<file path="config.mk">
export PLATFORM = asap7
export DESIGN_NAME = demux_destino
export DESIGN_NICKNAME = d
export VERILOG_FILES = /design/src/rtl/demux_destino.sv
export SDC_FILE = /design/constraint.sdc
export NUM_CORES = 1
export LEC_CHECK = 0
export BUFFER_PORTS_ARGS = -buffer_cell BUFx2_ASAP7_75t_R
export CORE_ASPECT_RATIO = 0.7
export CORE_MARGIN = 1
export CORE_UTILIZATION = 49
export CORNER = TC
export CTS_CLUSTER_SIZE = 12
export DETAILED_ROUTE_END_ITERATION = 8
export HOLD_SLACK_MARGIN = 5.0
export PLACE_DENSITY_LB_ADDON = 0.12
export SYNTH_ARGS = -nofsm -noshare
export SYNTH_HDL_FRONTEND = slang
export SYNTH_SLANG_ARGS = --single-unit
</file>
<file path="constraint.sdc">
# times in ps, capacitances in fF
create_clock -name clk -period 720 [get_ports clk]
set_input_delay 72 -clock clk [delete_from_list [all_inputs] [get_ports clk]]
set_output_delay 72 -clock clk [all_outputs]
set_load 1 [all_outputs]
</file>
<file path="src/rtl/demux_destino.sv">
// demux_destino
// Egress-side consumer of the round-robin arbiter output stream. Incoming
// words are buffered in a small in-order FIFO and delivered one per cycle to
// one of four egress FIFOs, chosen by the two MSBs of the word. Delivery of
// the head word waits while its egress FIFO reports almost_full. Words behind
// a blocked head also wait, so ordering is strictly preserved.
//
// Ports:
//   clk, reset                      clock (rising edge), async active-high reset
//   push_in, data_in                upstream write strobe and word
//   stall                           buffer full; a word pushed now is dropped
//   almost_full_E0..E3              egress backpressure
//   push_E0..E3, data_out_E0..E3    registered egress write strobes and data
//   cnt_E0..E3                      words delivered per destination (wrapping)
//   drop_cnt                        words rejected while stalled (saturating)
//   state                           00 IDLE, 01 ACTIVE, 10 BLOCKED
module demux_destino #(
   parameter int DATA_WIDTH = 10,
   parameter int BUF_DEPTH  = 4,
   parameter int CNT_WIDTH  = 8
) (
   input  logic                  clk,
   input  logic                  reset,
   input  logic                  push_in,
   input  logic [DATA_WIDTH-1:0] data_in,
   output logic                  stall,
   input  logic                  almost_full_E0,
   input  logic                  almost_full_E1,
   input  logic                  almost_full_E2,
   input  logic                  almost_full_E3,
   output logic                  push_E0,
   output logic                  push_E1,
   output logic                  push_E2,
   output logic                  push_E3,
   output logic [DATA_WIDTH-1:0] data_out_E0,
   output logic [DATA_WIDTH-1:0] data_out_E1,
   output logic [DATA_WIDTH-1:0] data_out_E2,
   output logic [DATA_WIDTH-1:0] data_out_E3,
   output logic [CNT_WIDTH-1:0]  cnt_E0,
   output logic [CNT_WIDTH-1:0]  cnt_E1,
   output logic [CNT_WIDTH-1:0]  cnt_E2,
   output logic [CNT_WIDTH-1:0]  cnt_E3,
   output logic [CNT_WIDTH-1:0]  drop_cnt,
   output logic [1:0]            state
);

   localparam int PTR_W = $clog2(BUF_DEPTH);
   localparam logic [PTR_W:0] COUNT_FULL = (PTR_W+1)'(BUF_DEPTH);
   localparam logic [PTR_W:0] COUNT_ONE  = (PTR_W+1)'(1);

   typedef enum logic [1:0] {
      IDLE    = 2'b00,
      ACTIVE  = 2'b01,
      BLOCKED = 2'b10
   } state_t;

   logic [DATA_WIDTH-1:0] mem [BUF_DEPTH];
   logic [PTR_W-1:0]      wr_ptr;
   logic [PTR_W-1:0]      rd_ptr;
   logic [PTR_W-1:0]      rd_ptr_inc;
   logic [PTR_W:0]        count;
   logic [PTR_W:0]        count_next;

   logic [3:0]            almost_full;
   logic [DATA_WIDTH-1:0] head;
   logic [DATA_WIDTH-1:0] head_after;
   logic [1:0]            dest;
   logic [1:0]            dest_after;
   logic                  accept;
   logic                  pop;

   logic [3:0]            push_q;
   logic [DATA_WIDTH-1:0] data_q [4];
   logic [CNT_WIDTH-1:0]  cnt_q [4];
   logic [CNT_WIDTH-1:0]  drop_q;

   state_t                state_q;
   state_t                state_d;

   assign almost_full = {almost_full_E3, almost_full_E2, almost_full_E1, almost_full_E0};

   // stall looks at the stored count only, so a pop in the same cycle as a
   // full-buffer write does not make room for that write.
   assign stall      = (count == COUNT_FULL);
   assign accept     = push_in & ~stall;
   assign head       = mem[rd_ptr];
   assign dest       = head[DATA_WIDTH-1 -: 2];
   assign pop        = (count != '0) && !almost_full[dest];
   assign rd_ptr_inc = rd_ptr + 1'b1;
   assign dest_after = head_after[DATA_WIDTH-1 -: 2];

   // Buffer storage carries no reset; entries are only ever read when count
   // says they hold a valid word.
   always_ff @(posedge clk) begin
      if (accept) begin
         mem[wr_ptr] <= data_in;
      end
   end

   // Occupancy after this edge: a simultaneous write and pop leaves it unchanged.
   always_comb begin
      count_next = count;
      if (accept && !pop) begin
         count_next = count + COUNT_ONE;
      end else if (!accept && pop) begin
         count_next = count - COUNT_ONE;
      end
   end

   // Pointers wrap naturally because BUF_DEPTH is a power of two.
   always_ff @(posedge clk or posedge reset) begin
      if (reset) begin
         wr_ptr <= '0;
         rd_ptr <= '0;
         count  <= '0;
      end else begin
         if (accept) begin
            wr_ptr <= wr_ptr + 1'b1;
         end
         if (pop) begin
            rd_ptr <= rd_ptr_inc;
         end
         count <= count_next;
      end
   end

   // Head word as it will be after this edge, used to decide whether the
   // next cycle starts out blocked. When the buffer drains to exactly the
   // incoming word, that word is not in mem yet, so take it from data_in.
   always_comb begin
      head_after = head;
      if (pop) begin
         if (count > COUNT_ONE) begin
            head_after = mem[rd_ptr_inc];
         end else begin
            head_after = data_in;
         end
      end else if (count == '0) begin
         head_after = data_in;
      end
   end

   // State register
   always_ff @(posedge clk or posedge reset) begin
      if (reset) begin
         state_q <= IDLE;
      end else begin
         state_q <= state_d;
      end
   end

   // State reflects the post-update buffer: empty, flowing, or head blocked.
   always_comb begin
      state_d = IDLE;
      if (count_next != '0) begin
         if (almost_full[dest_after]) begin
            state_d = BLOCKED;
         end else begin
            state_d = ACTIVE;
         end
      end
   end

   assign state = state_q;

   // Egress delivery and statistics. Only the selected destination's data
   // register is written, so every data_out holds its last delivered word.
   always_ff @(posedge clk or posedge reset) begin
      if (reset) begin
         push_q <= '0;
         drop_q <= '0;
         for (int i = 0; i < 4; i++) begin
            data_q[i] <= '0;
            cnt_q[i]  <= '0;
         end
      end else begin
         push_q <= '0;
         if (pop) begin
            push_q[dest] <= 1'b1;
            data_q[dest] <= head;
            cnt_q[dest]  <= cnt_q[dest] + 1'b1;
         end
         if (push_in && stall && (drop_q != '1)) begin
            drop_q <= drop_q + 1'b1;
         end
      end
   end

   assign push_E0     = push_q[0];
   assign push_E1     = push_q[1];
   assign push_E2     = push_q[2];
   assign push_E3     = push_q[3];
   assign data_out_E0 = data_q[0];
   assign data_out_E1 = data_q[1];
   assign data_out_E2 = data_q[2];
   assign data_out_E3 = data_q[3];
   assign cnt_E0      = cnt_q[0];
   assign cnt_E1      = cnt_q[1];
   assign cnt_E2      = cnt_q[2];
   assign cnt_E3      = cnt_q[3];
   assign drop_cnt    = drop_q;

endmodule

</file>
==> results of run 1 <==
[cell type report]
type                            instances  area [sq um]
Fill cell                            1055          80.2
Tie cell                               93          4.07
Clock buffer                           17          3.37
Clock inverter                         15          3.25
Tap cell                               86          2.51
Timing Repair Buffer                  108          7.93
Sequential cell                       133          46.9
Inverter                              110          5.02
Multi-Input combinational cell        430          43.6
[state kept, by name, indices dropped and copies added (netlist names), 4 cells and up]
signal / count
mem: 40
data_out_E0: 10
data_out_E1: 10
data_out_E2: 10
data_out_E3: 10
cnt_E0: 8
cnt_E1: 8
cnt_E2: 8
cnt_E3: 8
drop_cnt: 8
push_q: 4
[cells in the final DEF, fill, tap and decap left out, drive strengths merged, types with 3 or more instances in the layout]
cell type  count
XNOR2         12
XOR2           3
OR2           49
BUF          125
AND4           3
NOR3           4
AND2          40
OAI21         14
AND3          16
OR5            3
OA211         15
NAND2         24
NOR2          42
DFFHQN        40
TIEHI         93
DFFASRHQN     93
INV          118
OA21          65
AOI211         5
OR3           19
AO22           4
AO21          87
OR4           12
AO211          3
CKINVDC        7
[per-layer routing]
metal / part of all wire, % / vias to the layer above / GRT usage (%)
M7: 0 / - / 0
M6: 0 / 0 / 0
M5: 3.1 / 0 / 2.66
M4: 11 / 99 / 3.22
M3: 47 / 499 / 18.4
M2: 39 / 3778 / 22.8
M1: - / 2587 / -
[worst paths after layout]
path,slack (ps),depth (start not counted),end,start
setup reg to reg,93,9,cnt_E0[6],rd_ptr[1]
min in group asynchronous,19,3,data_out_E1[9],reset
hold reg to reg,56,1,data_out_E1[8],data_out_E1[8]
setup / recovery,93,9,cnt_E0[6],rd_ptr[1]
hold / removal,11,2,mem[1][1],data_in[1]
max in group asynchronous,552,4,drop_cnt[2],reset
[per-stage QoR]
step | instances | cell area [sq um] | utilization, % | hold WS (ps)
6_report | 992 | 117 | 59.3 | 11.4
2_1_floorplan | 805 | 104 | - | 53.7
3_5_place_dp | 959 | 110 | 55.9 | 56.1
3_3_place_gp | 959 | 110 | 55.9 | 56.4
4_1_cts | 992 | 117 | 59.3 | 10.7
5_1_grt | 992 | 117 | 59.3 | 8.07
[logic make-up (layout without fill, tap and decap cells)]
logic type,count (synthesis),count (layout)
buffers and inverters,149,250
other,1,93
xor gates and xnor gates,15,15
DFF,133,133
AOI/OAI and AO/OA,201,201
and+or+nand+nor,214,214
[what timing repair did]
action | CTS | global route
hold buffers | 1 | 0
setup buffers | 0 | 0
endpoints found under the hold margin | 3 | 0
==> flow_summary.yaml, run 1 <==
critical_path:
  path_class: "reg2reg"
  crit_slowest_cell: "DFFASRHQNx1"
  path_delay_family: "compound AO/OA/AOI/OAI gates"
  path_cells: "INVx4, OA211x2, AO21x1, OR3x2, AO21x2, OR3x1, INVx2, OA21x2, AO22x1"
  crit_arrival_ps: 692
  cp.buffers_inverters: 2
  crit_fanout: 19
  critical_path_required_ps: 785
  end_kind: "register"
  start_kind: "register"
  cpPeakStageDelay_ps: 121
die:
  die_area_sq_um: 265
  core_area_sq_um: 197
  floorplan.initialDensity_pct: 50.5
  die_w_um: 19.0
  rows: 43
  die_h_um: 13.9
  io_pins: 104
synth:
  syn_inst: 713
  synth.largest_area_cell: "DFFASRHQNx1"
  synth_comb_area_leader: "compound AO/OA/AOI/OAI gates"
  yosysMostFrequentCell: "INVx1"
  synthTopCellsByArea: "DFFASRHQNx1, DFFHQNx1, AO21x1"
  synth_top_area_share_pct: 35.4
  synth_fa_ha_area_share_pct: 0
  syn_area_per_cell_sq_um: 0.140
  ys_warn_count: 1
  ys_types: 42
  synth_ff_type: "DFFASRHQNx1"
  synth-compound-area-share_pct: 21.4
  syn-cell-area_sq_um: 99.5
  yosys.area_share.simple_pct: 20.0
  synthTopCellsByCount: "INVx1, DFFASRHQNx1, AO21x1, OA21x2, OR2x2"
  synthArstFlopShare_pct: 69.9
  synth-seq-cells: 133
  ys_seq_area_share_pct: 47.2
  synth_xor_area_share_pct: 2.42
detailed_routing:
  drc: 0
  vias_per_cell: 7.02
  wl_mm: 2.07
  num_vias: 6963
  m2_length_um: 810
  detail-route-antenna-nets: 0
  wl_m4_um: 221
  firstDrtPassIters: 4
  wire_per_inst_um: 2.08
  wl_m3_um: 969
  drtIter0Drc: 175
cts:
  numCtsBuffers: 17
  clock_latency_ps: 86
  ctsHtreeMaxLevel: 4
  clock-sinks: 133
  tritoncts: "built"
  clk_path_buf_depth: 2
  clkTransAtPathRegs_ps: 18
  root_buffer: "BUFx4"
  post_cts_resize_count: 0
sta:
  fin_skew_ps: 6.07
  final.setup.tns_ps: 0
  finalHoldViolCount: 0
  max_freq_ghz: 1.59
  post-route-min-period_ps: 627
  fin_crit_sh_pct: 87.2
  fin_ws_ps: 92.5
  final-setup-viol-count: 0
  tightest_slew_ps: 197
  drv_slew: 0
  rsz0062_at_grt: "no"
  slew_headroom_pct: 38.4
job:
  maxCapViolCount: 0
global_route:
  grt_pass1_wl_mm: 3.23
  track_usage_pct: 9.58
  grt_pass1_vias: 6540
  grt_start_max_net_pins: 63
  grt.overflow.total: 0
finish:
  antenna_cells: 0
  nets: 910
  syn_to_final_growth_pct: 17.3
  drive_above_1_share_pct: 38.6
placed_design:
  io_buffers: 103
  pre_cts_slack_ps: 102
  dp_hpwl_mm: 1.46
  gp_congestion: 0.595
hold_path:
  min_path_type: "in2reg"
status:
  outcome: "complete, no violations"
Power of run 1 is not shown: default switching activity piles up to over one toggle a cycle in this logic, so the estimate is an artifact.
==> run 2: changes to the inputs <==
--- a/config.mk
+++ b/config.mk
@@ -8,7 +8,7 @@
 export BUFFER_PORTS_ARGS = -buffer_cell BUFx2_ASAP7_75t_R
 export CORE_ASPECT_RATIO = 0.7
 export CORE_MARGIN = 1
-export CORE_UTILIZATION = 49
+export CORE_UTILIZATION = 60
 export CORNER = TC
 export CTS_CLUSTER_SIZE = 12
 export DETAILED_ROUTE_END_ITERATION = 8
==> run 2 against run 1 <==
Net effect: cell area shrank 2.0%; count of clock-buffer cells in the layout grew 6; critical path depth is the same; via count shrank 0.32%; routed wire length shrank 3.9%; die area shrank 16%; global-route usage grew 1.6 points; first-iteration DRC count shrank 20%; clock skew grew 0.061 ps; largest cell class unchanged; highest routed layer unchanged.
==> flow_summary.yaml, run 2 (synthesis results as in run 1) <==
critical_path:
  crit_fanout: 19
  path_class: "reg2reg"
  start_kind: "register"
  crit_arrival_ps: 694
  critical_path_required_ps: 782
  path_cells: "INVx4, OA211x2, AO21x1, OR3x2, AO21x2, OR3x1, INVx2, OA21x2, AO22x1"
  crit_slowest_cell: "DFFASRHQNx1"
  worstReg2RegEnd: "cnt_E3[6]"
  r2r_slack_ps: 89
  r2r_cells: 9
  cpPeakStageDelay_ps: 121
  r2r_start: "rd_ptr[1]"
  end_kind: "register"
finish:
  antenna_cells: 0
  nets: 908
  layout_common_cells: "BUFx2, INVx1, DFFASRHQNx1, TIEHIx1, AO21x1"
  largest_register_ffs: 40
  final_common_cell: "BUFx2"
  top_register: "mem"
  postLayoutCellArea_sq_um: 114
  stdcell_count: 982
  syn_to_final_growth_pct: 14.9
  drive_above_1_share_pct: 38.4
  final_util_pct: 70.8
power:
  pwr-share-clk_pct: 13.1
  power.total_mw: 1.55
  pwr-share-comb_pct: 58.4
  seqPwrFrac_pct: 28.5
  p_per_area_mw_per_mm2: 13500
  ir_worst_vdd_uv: 5470
  power_switching_mw: 0.610
  p_int_mw: 0.938
  p_leak_nw: 83.9
  p_sw_share_pct: 39.4
placed_design:
  post-place-cells: 950
  dp_hpwl_mm: 1.41
  pre_cts_slack_ps: 99.3
  gp_congestion: 0.562
  io_buffers: 103
  post_dp_cell_area_sq_um: 110
cts:
  tritoncts: "built"
  clock-sinks: 133
  clk_path_buf_depth: 2
  clkTransAtPathRegs_ps: 16
  clock_latency_ps: 84
  ctsHtreeMaxLevel: 4
  root_buffer: "BUFx4"
  numCtsBuffers: 17
  post-cts-setup-buffers: 0
  post_cts_resize_count: 0
  postCtsHoldBufs: 0
detailed_routing:
  drc: 0
  wire_per_inst_um: 2.02
  firstDrtPassIters: 4
  num_vias: 6941
  wl_mm: 1.99
  vias_per_cell: 7.07
  detail-route-antenna-nets: 0
  drtIter0Drc: 140
die:
  core_area_sq_um: 161
  floorplan.initialDensity_pct: 61.6
  rows: 39
  die_area_sq_um: 222
  io_pins: 104
  die_h_um: 12.8
  die_w_um: 17.4
hold_path:
  min_path_type: "in2async"
sta:
  tightest_slew_ps: 186
  final-setup-viol-count: 0
  final.setup.tns_ps: 0
  fin_ws_ps: 88.7
  rsz0062_at_grt: "no"
  fin_crit_sh_pct: 87.7
  max_freq_ghz: 1.58
  whs_ps: 6.29
  post-route-min-period_ps: 631
  finalHoldViolCount: 0
  fin_skew_ps: 6.13
  slew_headroom_pct: 42.0
  drv_slew: 0
global_route:
  grt_pass1_wl_mm: 3.21
  track_usage_pct: 11.1
  grt_start_max_net_pins: 53
  grt.overflow.total: 0
  grt_pass1_vias: 6493
status:
  outcome: "complete, no violations"
job:
  maxCapViolCount: 0
run 2: cell types whose count changed in the layout (fill, tap and decap cells not counted), moves of 2 or more:
cell          change
CKINVDCx5p33      -2
INVx8             -2
BUFx2             +2
INVx3             +6
INVx4             -2
BUFx4f            +3
CKINVDCx6p67      -3
run 2: how the worst max path moves through the flow:
stage               from         to  cells after the start
6_report       rd_ptr[1]  cnt_E3[6]                      9
2_1_floorplan  rd_ptr[1]  cnt_E1[7]                     13
4_1_cts        rd_ptr[1]  cnt_E3[6]                      9
3_5_place_dp   rd_ptr[1]  cnt_E3[6]                      9
5_1_grt        rd_ptr[1]  cnt_E3[6]                      9
3_3_place_gp   rd_ptr[1]  cnt_E3[6]                      9
run 2: layout make-up:
type / instances / area, sq um
Fill cell: 872 / 47.2
Sequential cell: 133 / 46.9
Multi-Input combinational cell: 430 / 43.6
Timing Repair Buffer: 106 / 7.77
Inverter: 110 / 5.02
Tie cell: 93 / 4.07
Clock buffer: 23 / 3.94
Tap cell: 78 / 2.27
Clock inverter: 9 / 0.685
run 2: power by group through the flow:
stage          Combinational, mW  Sequential [mW]  Clock [mW]
2_1_floorplan              0.813            0.432           0
3_3_place_gp               0.883            0.445           0
3_5_place_dp               0.896            0.446           0
4_1_cts                    0.901            0.441       0.203
5_1_grt                    0.946            0.447       0.210
6_report                   0.904            0.441       0.202
run 2: critical path, delay by kind of cell, from the launching register on:
kind | cells | cell delay [ps]
AO/OA/AOI/OAI | 5 | 222
buffers and inverters | 2 | 105
AND/OR/NAND/NOR | 2 | 152
flip-flops | 1 | 121
run 2: layer usage:
layer,global-route usage (%),vias to the layer above,wire length [um]
M5,2.70,0,58
M7,0,-,0
M4,4.15,88,232
M1,-,2583,-
M2,27.3,3801,757
M3,21.0,469,937
M6,0,0,0
(Power assumes the default switching activity.)
==> run 3: changes to the inputs <==
--- a/config.mk
+++ b/config.mk
@@ -5,13 +5,13 @@
 export SDC_FILE = /design/constraint.sdc
 export NUM_CORES = 1
 export LEC_CHECK = 0
-export BUFFER_PORTS_ARGS = -buffer_cell BUFx2_ASAP7_75t_R
 export CORE_ASPECT_RATIO = 0.7
 export CORE_MARGIN = 1
 export CORE_UTILIZATION = 60
 export CORNER = TC
 export CTS_CLUSTER_SIZE = 12
 export DETAILED_ROUTE_END_ITERATION = 8
+export DONT_BUFFER_PORTS = 1
 export HOLD_SLACK_MARGIN = 5.0
 export PLACE_DENSITY_LB_ADDON = 0.12
 export SYNTH_ARGS = -nofsm -noshare
==> run 3 against run 2 <==
Net effect: cell area decreased by 5.5%; global-route usage decreased by 0.32 points; via count decreased by 3.7%.
==> flow_summary.yaml, run 3 (synthesis results as in run 1) <==
critical_path:
  end_kind: "register"
  crit_end: "cnt_E0[6]"
  crit_start: "rd_ptr[1]"
  r2r_slack_ps: 91
  crit_fanout: 19
  r2r_start: "rd_ptr[1]"
  r2r_cells: 9
  worstReg2RegEnd: "cnt_E0[6]"
  crit_arrival_ps: 692
  start_kind: "register"
  path_class: "reg2reg"
  critical_path_required_ps: 783
die:
  floorplan.initialDensity_pct: 61.6
  die_area_sq_um: 222
  core_area_sq_um: 161
  rows: 39
  die_h_um: 12.8
  die_w_um: 17.4
  io_pins: 104
global_route:
  grt_pass1_wl_mm: 3.08
  grt_start_max_net_pins: 59
  grt_pass1_vias: 5910
  grt.overflow.total: 0
  track_usage_pct: 10.8
sta:
  fin_crit_sh_pct: 87.4
  tightest_slew_ps: 198
  fin_skew_ps: 6.51
  slew_headroom_pct: 38.1
  finalHoldViolCount: 0
  post-route-min-period_ps: 629
  max_freq_ghz: 1.59
  rsz0062_at_grt: "no"
  final.setup.tns_ps: 0
  drv_slew: 0
  final-setup-viol-count: 0
finish:
  seqCellArea_sq_um: 46.9
  fillers: 817
  syn_to_final_growth_pct: 8.60
  largest_register_ffs: 40
  multi_input_area_sq_um: 43.6
  stdcell_count: 891
  nets: 817
  top_register: "mem"
  drive_above_1_share_pct: 31.5
  final_common_cell: "INVx1"
  layout_common_cells: "INVx1, DFFASRHQNx1, TIEHIx1"
  final_util_pct: 66.9
  antenna_cells: 0
detailed_routing:
  drtIter0Drc: 146
  wl_m4_um: 250
  firstDrtPassIters: 4
  m2_length_um: 729
  detail-route-antenna-nets: 0
  num_vias: 6682
  wl_m3_um: 915
  drc: 0
  wl_mm: 1.96
  wire_per_inst_um: 2.20
  vias_per_cell: 7.50
job:
  maxCapViolCount: 0
status:
  outcome: "complete, no violations"
cts:
  tritoncts: "built"
  root_buffer: "BUFx4"
  clkTransAtPathRegs_ps: 16
  clock-sinks: 133
  post_cts_resize_count: 0
  ctsHtreeMaxLevel: 4
  clk_path_buf_depth: 2
  numCtsBuffers: 17
  clock_latency_ps: 85
placed_design:
  io_buffers: 0
  gp_congestion: 0.565
  dp_hpwl_mm: 1.40
  post-place-cells: 846
hold_path:
  min_path_type: "in2reg"
## run 3: critical path, cell delays in order, from the launching register on
cell and delay [ps]:
DFFASRHQNx1 122, INVx4 37, OA211x2 55, AO21x1 65, OR3x2 65, AO21x2 44, OR3x1 82, INVx2 67
OA21x2 33, AO22x1 22
## run 3: per-stage QoR
stage / setup WS, ps / cell area [sq um] / hold slack [ps]
floorplan: 324 / 104 / 53.7
global placement: 116 / 102 / 55.3
detailed placement: 104 / 102 / 55.6
CTS: 102 / 108 / 7.17
global route: 71.4 / 108 / 5.57
finish: 90.9 / 108 / 10.6
## run 3: layout make-up
class                      count  share of cell area [%]
clock buffer                  21                    3.80
inverter                     110                    4.64
tap                           78                    2.10
clock inverter                11                   0.850
tie                           93                    3.76
sequential                   133                    43.4
timing repair buffer          15                    1.04
multi-input combinational    430                    40.4
## run 3: repair_timing
item,CTS,global route
hold buffers,11,2
endpoints found under the hold margin,75,3
setup buffers,0,0
## run 3: how the worst min path moves through the flow
stage | startpoint | slack [ps] | end | cells past startpoint
after floorplan | data_out_E1[8] | 54 | data_out_E1[8] | 1
after global placement | data_out_E1[8] | 55 | data_out_E1[8] | 1
final | almost_full_E3 | 11 | state[0] | 2
after CTS | push_in | 7 | drop_cnt[0] | 2
after detailed placement | data_out_E1[8] | 56 | data_out_E1[8] | 1
after global routing | almost_full_E3 | 6 | state[0] | 2
## run 3: metal layers
| layer | share of wire, % | global-route usage (%) |
|---|---|---|
| M2 | 37 | 26.4 |
| M3 | 47 | 20.5 |
| M4 | 13 | 3.57 |
| M5 | 3.4 | 3.00 |
| M6 | 0 | 0 |
| M7 | 0 | 0 |
Power of run 3 is left out for the same reason.
